===== src/rtl/wb_initiator_if.sv =====
// Command, write-data, response and Wishbone signals for wb_initiator.
// master = the initiator's view; slave = the command source, response sink and bus target.
interface wb_initiator_if;
  logic        cmd_valid;
  logic        cmd_ready;
  logic        cmd_we;
  logic [31:0] cmd_adr;
  logic [3:0]  cmd_sel;
  logic [3:0]  cmd_len;
  logic        wdat_valid;
  logic        wdat_ready;
  logic [31:0] wdat;
  logic        rsp_valid;
  logic        rsp_ready;
  logic [31:0] rsp_dat;
  logic        rsp_last;
  logic        rsp_err;
  logic        wbm_cyc_o;
  logic        wbm_stb_o;
  logic        wbm_we_o;
  logic [3:0]  wbm_sel_o;
  logic [31:0] wbm_adr_o;
  logic [31:0] wbm_dat_o;
  logic        wbm_ack_i;
  logic        wbm_err_i;
  logic [31:0] wbm_dat_i;

  modport master (
    input  cmd_valid, cmd_we, cmd_adr, cmd_sel, cmd_len,
    input  wdat_valid, wdat, rsp_ready,
    input  wbm_ack_i, wbm_err_i, wbm_dat_i,
    output cmd_ready, wdat_ready,
    output rsp_valid, rsp_dat, rsp_last, rsp_err,
    output wbm_cyc_o, wbm_stb_o, wbm_we_o, wbm_sel_o, wbm_adr_o, wbm_dat_o
  );

  modport slave (
    output cmd_valid, cmd_we, cmd_adr, cmd_sel, cmd_len,
    output wdat_valid, wdat, rsp_ready,
    output wbm_ack_i, wbm_err_i, wbm_dat_i,
    input  cmd_ready, wdat_ready,
    input  rsp_valid, rsp_dat, rsp_last, rsp_err,
    input  wbm_cyc_o, wbm_stb_o, wbm_we_o, wbm_sel_o, wbm_adr_o, wbm_dat_o
  );
endinterface


===== src/rtl/wb_initiator.sv =====
// Wishbone B3 classic initiator: turns valid/ready commands into single or incrementing
// bursts, returns read data / completion on a one-entry response register, aborts stalled beats.
module wb_initiator #(
  parameter int unsigned TIMEOUT = 255
) (
  input logic          wb_clk_i,
  input logic          wb_rstn_i,
  wb_initiator_if.master bus
);
  localparam int unsigned TW = (TIMEOUT < 2) ? 1 : $clog2(TIMEOUT + 1);

  typedef enum logic [1:0] {IDLE, PREP, BUS} state_e;

  state_e        state_q;
  logic          we_q;
  logic [3:0]    sel_q;
  logic [3:0]    len_q;
  logic [3:0]    beat_q;
  logic [31:0]   adr_q;
  logic [31:0]   dat_q;
  logic          cyc_q;
  logic          stb_q;
  logic [TW-1:0] tmo_q;
  logic          rsp_valid_q;
  logic          rsp_last_q;
  logic          rsp_err_q;
  logic [31:0]   rsp_dat_q;

  logic          last_beat_d;
  logic          expired_d;
  logic          prep_go_d;

  assign last_beat_d = (beat_q == len_q);
  // With TIMEOUT=0 the counter still runs but can never expire.
  assign expired_d   = (TIMEOUT != 0) && (tmo_q == TW'(TIMEOUT - 1));
  // A new beat may only start once the previous response has been drained.
  assign prep_go_d   = !rsp_valid_q && (!we_q || bus.wdat_valid);

  assign bus.cmd_ready  = wb_rstn_i && (state_q == IDLE);
  assign bus.wdat_ready = wb_rstn_i && (state_q == PREP) && we_q && !rsp_valid_q;

  assign bus.wbm_cyc_o = cyc_q;
  assign bus.wbm_stb_o = stb_q;
  assign bus.wbm_we_o  = we_q;
  assign bus.wbm_sel_o = sel_q;
  assign bus.wbm_adr_o = adr_q;
  assign bus.wbm_dat_o = dat_q;

  assign bus.rsp_valid = rsp_valid_q;
  assign bus.rsp_dat   = rsp_dat_q;
  assign bus.rsp_last  = rsp_last_q;
  assign bus.rsp_err   = rsp_err_q;

  always_ff @(posedge wb_clk_i) begin
    if (!wb_rstn_i) begin
      state_q     <= IDLE;
      we_q        <= 1'b0;
      sel_q       <= '0;
      len_q       <= '0;
      beat_q      <= '0;
      adr_q       <= '0;
      dat_q       <= '0;
      cyc_q       <= 1'b0;
      stb_q       <= 1'b0;
      tmo_q       <= '0;
      rsp_valid_q <= 1'b0;
      rsp_last_q  <= 1'b0;
      rsp_err_q   <= 1'b0;
      rsp_dat_q   <= '0;
    end else begin
      if (rsp_valid_q && bus.rsp_ready) rsp_valid_q <= 1'b0;

      unique case (state_q)
        IDLE: begin
          if (bus.cmd_valid) begin
            we_q    <= bus.cmd_we;
            sel_q   <= bus.cmd_sel;
            len_q   <= bus.cmd_len;
            adr_q   <= bus.cmd_adr;
            beat_q  <= '0;
            cyc_q   <= 1'b1;
            state_q <= PREP;
          end
        end
        PREP: begin
          if (prep_go_d) begin
            if (we_q) dat_q <= bus.wdat;
            stb_q   <= 1'b1;
            tmo_q   <= '0;
            state_q <= BUS;
          end
        end
        BUS: begin
          if (bus.wbm_ack_i) begin
            // Writes only report once, on the final beat.
            if (!we_q || last_beat_d) begin
              rsp_valid_q <= 1'b1;
              rsp_dat_q   <= we_q ? 32'h0 : bus.wbm_dat_i;
              rsp_last_q  <= last_beat_d;
              rsp_err_q   <= 1'b0;
            end
            stb_q <= 1'b0;
            if (last_beat_d) begin
              cyc_q   <= 1'b0;
              state_q <= IDLE;
            end else begin
              adr_q   <= adr_q + 32'd4;
              beat_q  <= beat_q + 4'd1;
              state_q <= PREP;
            end
          end else if (bus.wbm_err_i || expired_d) begin
            rsp_valid_q <= 1'b1;
            rsp_dat_q   <= '0;
            rsp_last_q  <= 1'b1;
            rsp_err_q   <= 1'b1;
            cyc_q       <= 1'b0;
            stb_q       <= 1'b0;
            state_q     <= IDLE;
          end else begin
            tmo_q <= tmo_q + 1'b1;
          end
        end
        default: state_q <= IDLE;
      endcase
    end
  end
endmodule


===== src/flat_wrapper.sv =====
// flat-port wrapper written by rule: the top's interface ports become plain ports
module wb_initiator_flat 
#(
  parameter int unsigned TIMEOUT = 255
)
  (wb_clk_i, wb_rstn_i, bus_cmd_valid, bus_cmd_we, bus_cmd_adr, bus_cmd_sel, bus_cmd_len, bus_wdat_valid, bus_wdat, bus_rsp_ready, bus_wbm_ack_i, bus_wbm_err_i, bus_wbm_dat_i, bus_cmd_ready, bus_wdat_ready, bus_rsp_valid, bus_rsp_dat, bus_rsp_last, bus_rsp_err, bus_wbm_cyc_o, bus_wbm_stb_o, bus_wbm_we_o, bus_wbm_sel_o, bus_wbm_adr_o, bus_wbm_dat_o);
  wb_initiator_if bus_i ();
  input logic wb_clk_i;
  input logic wb_rstn_i;
  input wire logic [$bits(bus_i.cmd_valid)-1:0] bus_cmd_valid;
  input wire logic [$bits(bus_i.cmd_we)-1:0] bus_cmd_we;
  input wire logic [$bits(bus_i.cmd_adr)-1:0] bus_cmd_adr;
  input wire logic [$bits(bus_i.cmd_sel)-1:0] bus_cmd_sel;
  input wire logic [$bits(bus_i.cmd_len)-1:0] bus_cmd_len;
  input wire logic [$bits(bus_i.wdat_valid)-1:0] bus_wdat_valid;
  input wire logic [$bits(bus_i.wdat)-1:0] bus_wdat;
  input wire logic [$bits(bus_i.rsp_ready)-1:0] bus_rsp_ready;
  input wire logic [$bits(bus_i.wbm_ack_i)-1:0] bus_wbm_ack_i;
  input wire logic [$bits(bus_i.wbm_err_i)-1:0] bus_wbm_err_i;
  input wire logic [$bits(bus_i.wbm_dat_i)-1:0] bus_wbm_dat_i;
  output wire logic [$bits(bus_i.cmd_ready)-1:0] bus_cmd_ready;
  output wire logic [$bits(bus_i.wdat_ready)-1:0] bus_wdat_ready;
  output wire logic [$bits(bus_i.rsp_valid)-1:0] bus_rsp_valid;
  output wire logic [$bits(bus_i.rsp_dat)-1:0] bus_rsp_dat;
  output wire logic [$bits(bus_i.rsp_last)-1:0] bus_rsp_last;
  output wire logic [$bits(bus_i.rsp_err)-1:0] bus_rsp_err;
  output wire logic [$bits(bus_i.wbm_cyc_o)-1:0] bus_wbm_cyc_o;
  output wire logic [$bits(bus_i.wbm_stb_o)-1:0] bus_wbm_stb_o;
  output wire logic [$bits(bus_i.wbm_we_o)-1:0] bus_wbm_we_o;
  output wire logic [$bits(bus_i.wbm_sel_o)-1:0] bus_wbm_sel_o;
  output wire logic [$bits(bus_i.wbm_adr_o)-1:0] bus_wbm_adr_o;
  output wire logic [$bits(bus_i.wbm_dat_o)-1:0] bus_wbm_dat_o;
  assign bus_i.cmd_valid = bus_cmd_valid;
  assign bus_i.cmd_we = bus_cmd_we;
  assign bus_i.cmd_adr = bus_cmd_adr;
  assign bus_i.cmd_sel = bus_cmd_sel;
  assign bus_i.cmd_len = bus_cmd_len;
  assign bus_i.wdat_valid = bus_wdat_valid;
  assign bus_i.wdat = bus_wdat;
  assign bus_i.rsp_ready = bus_rsp_ready;
  assign bus_i.wbm_ack_i = bus_wbm_ack_i;
  assign bus_i.wbm_err_i = bus_wbm_err_i;
  assign bus_i.wbm_dat_i = bus_wbm_dat_i;
  assign bus_cmd_ready = bus_i.cmd_ready;
  assign bus_wdat_ready = bus_i.wdat_ready;
  assign bus_rsp_valid = bus_i.rsp_valid;
  assign bus_rsp_dat = bus_i.rsp_dat;
  assign bus_rsp_last = bus_i.rsp_last;
  assign bus_rsp_err = bus_i.rsp_err;
  assign bus_wbm_cyc_o = bus_i.wbm_cyc_o;
  assign bus_wbm_stb_o = bus_i.wbm_stb_o;
  assign bus_wbm_we_o = bus_i.wbm_we_o;
  assign bus_wbm_sel_o = bus_i.wbm_sel_o;
  assign bus_wbm_adr_o = bus_i.wbm_adr_o;
  assign bus_wbm_dat_o = bus_i.wbm_dat_o;
  wb_initiator #(.TIMEOUT(TIMEOUT)) u_core (.wb_clk_i(wb_clk_i), .wb_rstn_i(wb_rstn_i), .bus(bus_i));
endmodule

===== config.mk =====
export PLATFORM = asap7
export DESIGN_NAME = wb_initiator_flat
export DESIGN_NICKNAME = d
export VERILOG_FILES = /design/src/rtl/wb_initiator_if.sv /design/src/rtl/wb_initiator.sv /design/src/flat_wrapper.sv
export SDC_FILE = /design/constraint.sdc
export NUM_CORES = 1
export LEC_CHECK = 0
export BUFFER_PORTS_ARGS = -buffer_cell BUFx2_ASAP7_75t_R
export CAP_MARGIN = 0
export CORE_MARGIN = 1
export CORE_UTILIZATION = 46
export CORNER = TC
export DETAILED_ROUTE_END_ITERATION = 6
export GPL_TIMING_DRIVEN = 1
export PLACE_DENSITY = 0.76
export SYNTH_ARGS = -nofsm -noshare
export SYNTH_HDL_FRONTEND = slang
export SYNTH_SLANG_ARGS = --single-unit
export TNS_END_PERCENT = 20

===== constraint.sdc =====
# times in ps, capacitances in fF
create_clock -name wb_clk_i -period 300 [get_ports wb_clk_i]
set_clock_uncertainty 10 [all_clocks]
set_input_delay 60 -clock wb_clk_i [delete_from_list [all_inputs] [get_ports wb_clk_i]]
set_output_delay 60 -clock wb_clk_i [all_outputs]
set_load 1 [all_outputs]

### After elaboration in Yosys (flattened, before gate mapping)

Index checks and enable logic that the tools add are counted.

| word-level totals | value |
|---|---|
| output and inout port bits | 108 |
| bits in registers | 124 |
| input port bits | 112 |

| cells by class | value |
|---|---|
| reduce and logical (&&, ||, !) cells | 23 |
| add/subtract/negate cells | 3 |
| muxes and demuxes | 40 |
| eq/ne operators | 13 |

Operator list:

| cell | number |
|---|---|
| 32-bit two-way mux | 7 |
| 32-bit case mux with 2 select lines | 1 |
| 32-bit by 3-bit adder with 32-bit output, second input constant | 1 |
| 8-bit two-way mux | 3 |
| 1-bit two-way mux | 17 |
| 8-bit case mux with 2 select lines | 1 |
| 4-bit two-way mux | 3 |
| 3-bit AND reduction | 4 |
| 4-bit AND reduction | 3 |
| 2-bit inequality test, second input constant | 5 |
| 8-bit by 1-bit adder with 8-bit output, second input constant | 1 |
| 8-bit == test, second input constant | 1 |
| 2-bit two-way mux | 4 |
| 4-bit case mux with 2 select lines | 1 |
| 1-bit logical AND | 6 |
| 3-bit by 2-bit inequality test with 1-bit output, second input constant | 2 |
| 2-bit case mux with 3 select lines | 1 |
| 2-bit nonzero test | 3 |
| 4-bit by 1-bit adder with 4-bit output, second input constant | 1 |
| 4-bit == test | 1 |
| 2-bit by 1-bit inequality test with 1-bit output, second input constant | 2 |
| 1-bit case mux with 2 select lines | 2 |
| 1-bit logical OR | 3 |
| 2-bit by 1-bit == test with 1-bit output, second input constant | 1 |
| other kinds (4) | 5 |

### Depth between registers and ports, before layout

Gate-level depths: netlist (run 1).

| logic depth | value |
|---|---|
| depth after elaboration | 5 |
| depth in mapped cells | 9 |

### Worst setup path before layout (run 1)

No wires, ideal clock.

| timing path | value |
|---|---|
| path type | flip-flop to flip-flop |
| start | register u_core.adr_q[2], in the netlist u_core.bus.wbm_adr_o[2] |
| end | register u_core.adr_q[31], in the netlist u_core.bus.wbm_adr_o[31] |
| setup time | 17.8 ps |
| cell stages (with the launch flop) | 8 |
| path slack | -32.0 ps |
| clock period less this slack | 332.0 ps |
| data required time | 272.2 ps |
| arrival time | 304.2 ps |
| cell sequence | DFFHQNx1 > OR5x1 > BUFx6f > OR4x1 > OR4x1 > OR4x1 > AOI21x1 > OA21x2 |

| between the ends | value |
|---|---|
| word-level cells in the longest chain between the ends | 4 |

Ends and longest elaborated chain:

| item | RTL line | source |
|---|---|---|
| start, declared | wb_initiator.sv:19 | `logic [31:0] adr_q;` |
| start signal, assigned | wb_initiator.sv:79 | `adr_q <= bus.cmd_adr;` |
| start signal, assigned | wb_initiator.sv:107 | `adr_q <= adr_q + 32'd4;` |
| 32-bit by 3-bit adder with 32-bit output | wb_initiator.sv:107 |  |
| 32-bit two-way mux | wb_initiator.sv:103 | `if (last_beat_d) begin` |
| 32-bit two-way mux | wb_initiator.sv:94 | `if (bus.wbm_ack_i) begin` |
| 32-bit case mux with 2 select lines | wb_initiator.sv:73 | `unique case (state_q)` |

Every way passes these cells. The select of a mux whose other input is x is not followed.
A chain may end at the register's enable or synchronous reset.

### Worst setup path after layout (run 1)

| timing path | value |
|---|---|
| start | register u_core.adr_q[5], in the netlist u_core.bus.wbm_adr_o[5] |
| end | register u_core.adr_q[21], in the netlist u_core.bus.wbm_adr_o[21] |

Same word-level chain as after synthesis.

==> impl_metrics.csv, run 1 <==
group,metric,value,unit
die,core_region_area,197.9,sq um
critical_path,required,360,ps
run_status,violations,"negative setup slack",
layout,final_cell_mix,"BUFx2 (284), DFFHQNx1 (124), INVx1 (119)",
synthesis,synth.largest_area_cell,"DFFHQNx1",
placed_design,io_buffers,219,
detailed_routing,drt_wl_total,2269,um
critical_path,reg2regPathDepth,7,
critical_path,critPathArrivalTime,371,ps
critical_path,regToRegSetupSlack,-12,ps
placed_design,hpwl,1631,um
layout,nNetsFinal,1210,
power,p_leak,131.7,nW
critical_path,critPathKind,"reg2reg",
synthesis,ys_async_sr_fraction,0,%
detailed_routing,dr.pass1.iters,5,
detailed_routing,drt_iter0_drc,133,
sta,fin_tns_setup,-106.3,ps
clock_tree,clock-root-buffer,"BUFx4",
synthesis,synth-seq-area-share,39.36,%
die,die_h,16.13,um
critical_path,timing.rr.end,"u_core.bus.wbm_adr_o[21]",
sta,max_freq,3.207,GHz
detailed_routing,drcViolationCount,0,
critical_path,crit_path_top_delay_cell,"OR5x1",
critical_path,critPathLaunchType,"flop",
sta,hold_viol,0,
layout,fin_util,64.08,%
detailed_routing,wl_per_cell,1.867,um
layout,area_delta_synth_final,38.02,%
sta,maxSlewViolCount,0,
clock_tree,clk_pin_slew,16,ps
clock_tree,clk_path_buf_depth,2,
global_routing,grt_pass1_vias,7678,
sta,rsz0062_at_grt,"true",
power,powerDensity,11390,nW/um^2
power,total_power,0.001445,W
synthesis,synth_cell_types,30,
layout,num_antenna_cells,0,
synthesis,postSynthAreaPerCell,0.1202,sq um
die,row_count,52,
critical_path,endpoint_kind,"flop",
synthesis,syn-cell-area,91.87,sq um
sta,maxSlewHeadroom,66.20,%
synthesis,synth_top_area_share,39.36,%
synthesis,yosys_warnings,1,
clock_tree,cts_buffers,17,
placed_design,gp_congestion,0.5483,
global_routing,track_usage,10.38,%
sta,fin_ws,-11.80,ps
synthesis,synth-seq-cells,124,
layout,nFillCells,1053,
layout,multiInputGateArea,46.28,sq um
layout,drive_above_1_share,52.57,%
sta,fin_crit,311.8,ps
detailed_routing,routed_via_density,6.695,
critical_path,crit_path_start,"u_core.bus.wbm_adr_o[5]",
sta,setup_viol,22,
critical_path,cp_cell_sequence,"OR5x1 -> OR4x1 -> BUFx3 -> OR4x2 -> OR2x2 -> AOI21x1 -> OA21x2",
critical_path,crit_end,"u_core.bus.wbm_adr_o[21]",
flow_run,cap_viol_max_count,0,
global_routing,grt_pass1_wl,3575,um
power,ir_drop,4338,uV
detailed_routing,num_vias,8134,
min_path,hp-class,"in2reg",
die,die_w,16.13,um
detailed_routing,final_antenna_net_count,0,
critical_path,worstPathMaxFanout,4,
placed_design,place_ws,-16.88,ps
clock_tree,cts_tree,"done",
run_status,outcome,"finished, violations left",
critical_path,cp_slowest_stage_delay,58,ps
critical_path,r2r_start,"u_core.bus.wbm_adr_o[5]",
global_routing,grt-ovfl-total,0,
synthesis,synth_fp_nets,876,
layout,seq_area,36.16,sq um
global_routing,grt_max_degree,41,
layout,layout_commonest_cell,"BUFx2",
clock_tree,clk_latency,83,ps
clock_tree,clkSinkCount,124,
sta,worst_slew_pin_slew,108.2,ps
clock_tree,htreeDepth,4,
die,die_area,260.2,sq um
die,initial_core_util,46.43,%
synthesis,netlist_top_cells_area,"DFFHQNx1 (39%), OA21x2 (7.7%), AO21x1 (7.0%)",
sta,finalCritPeriodShare,103.9,%
synthesis,syn_inst,764,
die,pin_count,220,
synthesis,synth-main-ff-cell,"DFFHQNx1",
[worst max-delay path: cells and delay by family, from the launching register on]
kind / cells / cell delay (ps)
AND/OR/NAND/NOR: 4 / 175
AO/OA/AOI/OAI: 2 / 33
flip-flops: 1 / 55
buffers and inverters: 1 / 25
[report_power, final]
part | switching [W] | total, W | internal, W
combinational | 0.000120 | 0.000264 | 0.000143
sequential | 0.0000168 | 0.000546 | 0.000530
clock | 0.000236 | 0.000635 | 0.000399
total | 0.000373 | 0.00144 | 0.00107
[state kept, by name (all words and copies together), names as in the netlist]
| signal | flops |
|---|---|
| u_core.beat_q | 4 |
| u_core.bus.rsp_dat | 32 |
| u_core.bus.rsp_err | 1 |
| u_core.bus.rsp_last | 1 |
| u_core.bus.rsp_valid | 1 |
| u_core.bus.wbm_adr_o | 32 |
| u_core.bus.wbm_cyc_o | 1 |
| u_core.bus.wbm_dat_o | 32 |
| u_core.bus.wbm_sel_o | 4 |
| u_core.bus.wbm_stb_o | 1 |
| u_core.bus.wbm_we_o | 1 |
| u_core.len_q | 4 |
| u_core.state_q | 2 |
| u_core.tmo_q | 8 |
[routing by layer]
metal / wire [um] / part of all wire (%) / vias to the layer above / track usage (%)
M6: 0 / 0 / 0 / 0
M1: - / - / 3260 / -
M5: 120 / 5.3 / 0 / 4.097
M2: 835 / 37 / 4194 / 22.77
M4: 213 / 9.4 / 155 / 3.300
M7: 0 / 0 / - / 0
M3: 1099 / 48 / 525 / 20.57
[Yosys cell counts, types with 13 or more instances]
| master | count |
|---|---|
| NAND2x1 | 29 |
| AO21x1 | 74 |
| AO32x1 | 16 |
| OR3x1 | 21 |
| DFFHQNx1 | 124 |
| OA21x2 | 69 |
| INVx1 | 119 |
| BUFx2 | 45 |
| OR4x1 | 16 |
| NOR2x1 | 44 |
| OR2x2 | 13 |
| AND2x2 | 27 |
| OA211x2 | 51 |
| AND3x1 | 48 |
[cell families (layout without fill, tap and decap cells)]
family	Yosys count	count (layout)	synth area share [%]
XOR/XNOR	8	8	1.397
buffers and inverters	179	526	10.90
flip-flops	124	124	39.36
AND/OR/NAND/NOR	220	220	22.11
AO/OA/AOI/OAI	233	233	26.23
[worst min-delay path by stage]
stage,endpoint,startpoint,depth (start not counted),slack [ps]
CTS,u_core.bus.rsp_dat[9],bus_wbm_dat_i[9],3,0.1
detailed placement,u_core.bus.wbm_stb_o,u_core.bus.wbm_stb_o,1,50
floorplan,u_core.bus.wbm_stb_o,u_core.bus.wbm_stb_o,1,47
global placement,u_core.bus.wbm_stb_o,u_core.bus.wbm_stb_o,1,49
finish,u_core.bus.rsp_dat[12],bus_wbm_dat_i[12],3,5
global route,u_core.bus.rsp_dat[10],bus_wbm_dat_i[10],3,-0.07
[cell type report]
class                      count  area share [%]
multi-input combinational    461           36.50
sequential                   124           28.52
timing repair buffer         375           23.18
clock buffer                  22           4.197
inverter                     119           4.105
tap                          104           2.392
clock inverter                10           1.115
[through the flow]
stage,hold slack [ps],cells,area (sq um)
global route,-0.07398,1215,126.8
detailed placement,49.97,1105,113.9
finish,4.793,1215,126.8
CTS,0.1111,1186,124.5
global placement,49.02,1105,113.9
floorplan,46.61,764,92.36
[repair_timing]
| action | CTS | global route |
|---|---|---|
| endpoints found under the setup margin | 31 | 66 |
| hold endpoints to repair | 44 | 24 |
| resized for setup | 6 | 2 |
| setup buffers | 5 | 5 |
| hold buffers | 44 | 24 |
| pin swaps | 29 | 19 |
No activity file was read; power rests on OpenSTA's default activity.
==> run 2, diff against run 1 <==
CORE_ASPECT_RATIO = 0.6   (was default)
PLACE_DENSITY = default   (was 0.76)
PLACE_DENSITY_LB_ADDON = 0.2   (was default)
==> run 2 against run 1 <==
Effect of this change: die area is 0.71% higher; via count rose by 0.49%; highest routed layer unchanged; the flow still finishes with violations (negative setup slack); utilization rose by 0.42 points; first-iteration DRC count is 22% higher; final area about the same; clock-buffer cell count up 5; critical endpoint is now u_core.bus.wbm_adr_o[31]; combinational power is 2% higher; critical path type unchanged; wire length is 2.2% higher.
==> impl_metrics.csv, run 2 (synthesized netlist as in run 1, its figures left out) <==
group,metric,value,unit
critical_path,critPathArrivalTime,374,ps
detailed_routing,drt_wl_total,2320,um
critical_path,critPathLaunchType,"flop",
placed_design,hpwl,1679,um
power,total_power,0.001412,W
layout,area_delta_synth_final,37.99,%
layout,final_cell_mix,"BUFx2 (292), DFFHQNx1 (124), INVx1 (117)",
sta,rsz0062_at_grt,"true",
detailed_routing,routed-wl-m3,993,um
global_routing,grt_pass1_vias,7531,
global_routing,grt-ovfl-total,0,
detailed_routing,drcViolationCount,0,
critical_path,required,360,ps
sta,max_freq,3.193,GHz
critical_path,cp_cell_sequence,"OR5x1 -> OR4x1 -> OR4x1 -> OR4x1 -> AOI21x1 -> OA21x2",
clock_tree,clk_pin_slew,15,ps
critical_path,critPathTopFamily,"simple AND/OR/NAND/NOR gates",
sta,finalCritPeriodShare,104.4,%
sta,maxSlewHeadroom,67.96,%
clock_tree,clkSinkCount,124,
detailed_routing,routed_via_density,6.789,
layout,layout_commonest_cell,"BUFx2",
sta,setup_viol,30,
layout,multiInputGateArea,46.48,sq um
detailed_routing,drt-m2-wl,944,um
die,core_region_area,196.5,sq um
critical_path,crit_buf_inv,0,
detailed_routing,dr.pass1.iters,6,
critical_path,critPathKind,"reg2reg",
layout,nFillCells,1051,
sta,hold_viol,0,
critical_path,path_common_cell,"OR4x1",
critical_path,worstPathMaxFanout,5,
clock_tree,htreeDepth,4,
layout,fin_util,64.50,%
clock_tree,cts_tree,"done",
layout,drive_above_1_share,53.29,%
sta,worst_slew_pin_slew,102.5,ps
placed_design,io_buffers,219,
layout,nNetsFinal,1223,
run_status,violations,"negative setup slack",
detailed_routing,dr_wl_m4,249,um
placed_design,gp_congestion,0.5544,
power,powerDensity,11140,nW/um^2
die,die_w,20.24,um
die,die_area,262.1,sq um
sta,fin_ws,-13.14,ps
power,p_leak,133.5,nW
critical_path,endpoint_kind,"flop",
critical_path,cp_slowest_stage_delay,55,ps
layout,num_antenna_cells,0,
detailed_routing,wl_per_cell,1.927,um
die,pin_count,220,
min_path,hp-class,"in2reg",
die,initial_core_util,46.74,%
flow_run,cap_viol_max_count,0,
run_status,outcome,"finished, violations left",
critical_path,crit_path_top_delay_cell,"OR5x1",
die,row_count,40,
die,die_h,12.95,um
sta,maxSlewViolCount,0,
global_routing,track_usage,10.54,%
clock_tree,clk_path_buf_depth,2,
clock_tree,clk_latency,84,ps
power,ir_drop,5478,uV
global_routing,grt_max_degree,55,
detailed_routing,drt_iter0_drc,162,
global_routing,grt_pass1_wl,3570,um
layout,seq_area,36.16,sq um
sta,fin_crit,313.1,ps
detailed_routing,final_antenna_net_count,0,
clock_tree,clock-root-buffer,"BUFx4",
clock_tree,cts_buffers,17,
detailed_routing,num_vias,8174,
-- run 2: cell count changes in the layout (fill, tap and decap cells not counted), sizes merged --
| cell | delta |
|---|---|
| INV | -3 |
| AND3 | +1 |
| BUF | +17 |
| CKINVDC | -2 |
-- run 2: where the power goes --
part | switching [W] | internal, W | total, W | leakage (nW)
Clock | 0.000210 | 0.000385 | 0.000595 | 8.67
Sequential | 0.0000154 | 0.000530 | 0.000546 | 27.4
Combinational | 0.000123 | 0.000147 | 0.000270 | 97.4
Total | 0.000349 | 0.00106 | 0.00141 | 133
-- run 2: per-layer routing --
layer / share of wire, % / GRT usage [%] / up-vias
M3: 43 / 18.27 / 579
M6: 0 / 0 / 0
M7: 0 / 0 / -
M4: 11 / 4.126 / 185
M2: 41 / 25.75 / 4122
M5: 5.7 / 3.985 / 0
M1: - / - / 3288
-- run 2: worst min-delay path, cell delays in order --
cell and delay (ps):
BUFx2 15, AND3x1 14, OA21x2 22
-- run 2: what timing repair did --
| action | CTS | global route |
|---|---|---|
| hold buffers | 48 | 27 |
| gates resized for setup | 10 | 7 |
| pin swaps | 19 | 35 |
| gates cloned | 0 | 1 |
| endpoints found under the setup margin | 27 | 64 |
| setup buffers | 8 | 3 |
| endpoints found under the hold margin | 48 | 27 |
-- run 2: path summary, 6_finish.rpt --
check	from	end	slack [ps]	depth (start not counted)
min reg2reg	u_core.bus.wbm_stb_o	u_core.bus.wbm_stb_o	49	1
min	bus_wbm_dat_i[23]	u_core.bus.rsp_dat[23]	4	3
max reg2reg	u_core.bus.wbm_adr_o[6]	u_core.bus.wbm_adr_o[31]	-13	6
max	u_core.bus.wbm_adr_o[6]	u_core.bus.wbm_adr_o[31]	-13	6
-- run 2: final cells by class --
cell class,instances,share of cell area (%)
clock buffer,27,4.359
multi-input combinational,462,36.66
inverter,119,4.129
timing repair buffer,387,24.17
tap,80,1.840
sequential,124,28.52
clock inverter,5,0.3105
-- run 2: through the flow --
step / cells / setup TNS (ps) / hold WS [ps] / setup WS, ps / area, sq um
6_report: 1204 / -97.12 / 4.365 / -13.14 / 126.8
5_1_grt: 1204 / -511.4 / -0.07126 / -19.96 / 126.8
4_1_cts: 1174 / -70.34 / 0.06196 / -14.36 / 124.3
3_5_place_dp: 1086 / -323.3 / 49.13 / -25.78 / 113.6
3_3_place_gp: 1086 / -280.4 / 48.58 / -23.66 / 113.6
2_1_floorplan: 764 / -438.9 / 46.61 / -29.89 / 92.36
==> run 3, diff against run 2 <==
--- a/config.mk
+++ b/config.mk
@@ -11,3 +11,3 @@
 export CORE_MARGIN = 1
-export CORE_UTILIZATION = 46
+export CORE_UTILIZATION = 48
 export CORNER = TC
==> constraint.sdc (replaced) <==
# times in ps, capacitances in fF
create_clock -name wb_clk_i -period 300 [get_ports wb_clk_i]
set_clock_uncertainty 10 [all_clocks]
set_input_delay 30 -clock wb_clk_i [delete_from_list [all_inputs] [get_ports wb_clk_i]]
set_output_delay 30 -clock wb_clk_i [all_outputs]
set_load 1 [all_outputs]
==> run 3 against run 2 <==
Effect of this change: the flow still finishes with violations (negative setup slack); hold slack better by 0.14 ps; global-route usage grew 1.4 points; cell count up 13%; clock-buffer cell count grew 1; flip-flop and latch count is the same; combinational power is 13% higher; sequential share of layout area is 2.3 points lower; non-clock buffer count grew 163; clock power fell by 12%; critical path depth grew 1.
==> impl_metrics.csv, run 3 (synthesized netlist as in run 1, its figures left out) <==
group,metric,value,unit
run_status,outcome,"finished, violations left",
run_status,violations,"negative setup slack",
critical_path,endpoint_kind,"flop",
placed_design,place_area,113.7,sq um
detailed_routing,drt_wl_total,2518,um
flow_run,cap_viol_max_count,0,
clock_tree,htreeDepth,4,
power,comb_power_share,22.2,%
clock_tree,clk_path_buf_depth,2,
sta,maxSlewHeadroom,67.26,%
global_routing,track_usage,11.90,%
global_routing,grt_pass1_wl,3917,um
critical_path,cp_num_cells,7,
placed_design,io_buffers,219,
detailed_routing,dr.pass1.iters,3,
placed_design,gp_congestion,0.5470,
layout,layout_commonest_cell,"BUFx2",
global_routing,grt_max_degree,59,
clock_tree,clock-root-buffer,"BUFx4",
critical_path,timing.rr.end,"u_core.bus.wbm_adr_o[20]",
layout,num_antenna_cells,0,
critical_path,cp_cell_sequence,"OR4x1 -> OR4x1 -> BUFx3 -> OR4x2 -> OR2x2 -> AND3x1 -> OA21x2",
die,die_area,252.5,sq um
critical_path,crit_path_top_delay_cell,"DFFHQNx1",
sta,fin_tns_setup,-74.99,ps
detailed_routing,drt_iter0_drc,225,
detailed_routing,final_antenna_net_count,0,
placed_design,hpwl,1679,um
clock_tree,cts_tree,"done",
power,p_leak,145.1,nW
critical_path,regToRegSetupSlack,-12,ps
clock_tree,clk_pin_slew,13,ps
critical_path,required,366,ps
critical_path,worstPathMaxFanout,3,
layout,stdcell_count,1363,
layout,finalInstanceArea,137.9,sq um
sta,max_freq,3.201,GHz
die,core_region_area,187.6,sq um
layout,fin_util,73.50,%
layout,nNetsFinal,1385,
die,initial_core_util,48.96,%
clock_tree,cts_buffers,17,
global_routing,grt-ovfl-total,0,
power,powerDensity,10000,nW/um^2
global_routing,grt_pass1_vias,8454,
layout,drive_above_1_share,59.14,%
detailed_routing,drcViolationCount,0,
critical_path,critPathArrivalTime,378,ps
die,pin_count,220,
power,pwr-share-clk,38.2,%
critical_path,critPathTopFamily,"simple AND/OR/NAND/NOR gates",
die,die_w,19.86,um
power,p_sw,0.0003475,W
critical_path,cp_slowest_stage_delay,60,ps
layout,final_cell_mix,"BUFx2 (459), DFFHQNx1 (123), INVx1 (118)",
critical_path,critPathKind,"reg2reg",
sta,hold_viol,0,
sta,worst_slew_pin_slew,104.8,ps
critical_path,crit_buf_inv,1,
power,internal_power,0.001032,W
clock_tree,clkSinkCount,124,
sta,finalCritPeriodShare,104.1,%
sta,fin_ws,-12.36,ps
layout,area_delta_synth_final,50.12,%
power,p_seq_share,39.7,%
critical_path,path_common_cell,"OR4x1",
detailed_routing,wl_per_cell,1.847,um
critical_path,r2r_start,"u_core.bus.wbm_adr_o[13]",
detailed_routing,drt-m2-wl,962,um
detailed_routing,dr_wl_m4,269,um
sta,hold_ws,4.504,ps
critical_path,crit_end,"u_core.bus.wbm_adr_o[20]",
die,row_count,39,
detailed_routing,routed_via_density,6.621,
sta,rsz0062_at_grt,"true",
clock_tree,clk_latency,83,ps
sta,setup_viol,18,
sta,fin_crit,312.4,ps
detailed_routing,routed-wl-m3,1159,um
die,die_h,12.72,um
critical_path,critPathLaunchType,"flop",
power,ir_drop,4180,uV
critical_path,crit_path_start,"u_core.bus.wbm_adr_o[13]",
placed_design,place_inst,1083,
power,switching_share,25.20,%
min_path,hp-class,"in2reg",
detailed_routing,num_vias,9025,
sta,maxSlewViolCount,0,
critical_path,reg2regPathDepth,7,
==> run 3: worst min-delay path by stage <==
stage | startpoint | depth (start not counted) | to | slack [ps]
6_report | bus_cmd_sel[1] | 4 | u_core.bus.wbm_sel_o[1] | 5
5_1_grt | bus_cmd_len[1] | 4 | u_core.len_q[1] | 0.2
4_1_cts | bus_wdat[28] | 4 | u_core.bus.wbm_dat_o[28] | 0.4
3_5_place_dp | u_core.bus.wbm_stb_o | 1 | u_core.bus.wbm_stb_o | 50
3_3_place_gp | u_core.bus.wbm_stb_o | 1 | u_core.bus.wbm_stb_o | 48
2_1_floorplan | bus_rsp_ready | 2 | u_core.bus.rsp_valid | 36
==> run 3: cell type report <==
cell class	count	area (sq um)
fillers	979	49.73
multi-input cells	461	46.25
repair buffers	550	42.87
flip-flops and latches	124	36.17
inverters	119	5.220
clock buffers	28	4.913
well taps	78	2.274
clock inverters	3	0.2187
==> run 3: power by group through the flow <==
| stage | clock (W) | combinational, W | sequential (W) |
|---|---|---|---|
| 2_1_floorplan | 0 | 0.000157 | 0.000563 |
| 3_3_place_gp | 0 | 0.000245 | 0.000562 |
| 3_5_place_dp | 0 | 0.000245 | 0.000562 |
| 4_1_cts | 0.000527 | 0.000296 | 0.000547 |
| 5_1_grt | 0.000546 | 0.000320 | 0.000548 |
| 6_report | 0.000526 | 0.000306 | 0.000547 |
==> run 3: what timing repair did <==
item,CTS,global route
gates cloned,1,0
pin swaps,23,20
setup buffers,6,3
hold endpoints to repair,107,20
gates resized for setup,12,7
hold buffers,220,20
setup endpoints to repair,26,65
==> run 3: metal layers <==
layer  vias up  GRT usage (%)  part of all wire [%]
M7           -              0                     0
M6           0              0                     0
M5           0          3.849                   5.0
M4         169          4.512                    11
M3         607          22.02                    46
M2        4640          28.29                    38
M1        3609              -                     -
==> run 3: through the flow <==
stage                     setup slack, ps  total power, W
final                              -12.36        0.001379
after global routing               -18.62        0.001413
after CTS                          -12.55        0.001370
after detailed placement           -18.50       0.0008069
after global placement             -16.38       0.0008067
after floorplan                    -29.89       0.0007207
==> run 3: worst register-to-register path, stage by stage, from the launching register on <==
cell and delay (ps):
DFFHQNx1 60, OR4x1 46, OR4x1 50, BUFx3 26
OR4x2 44, OR2x2 28, AND3x1 17, OA21x2 24
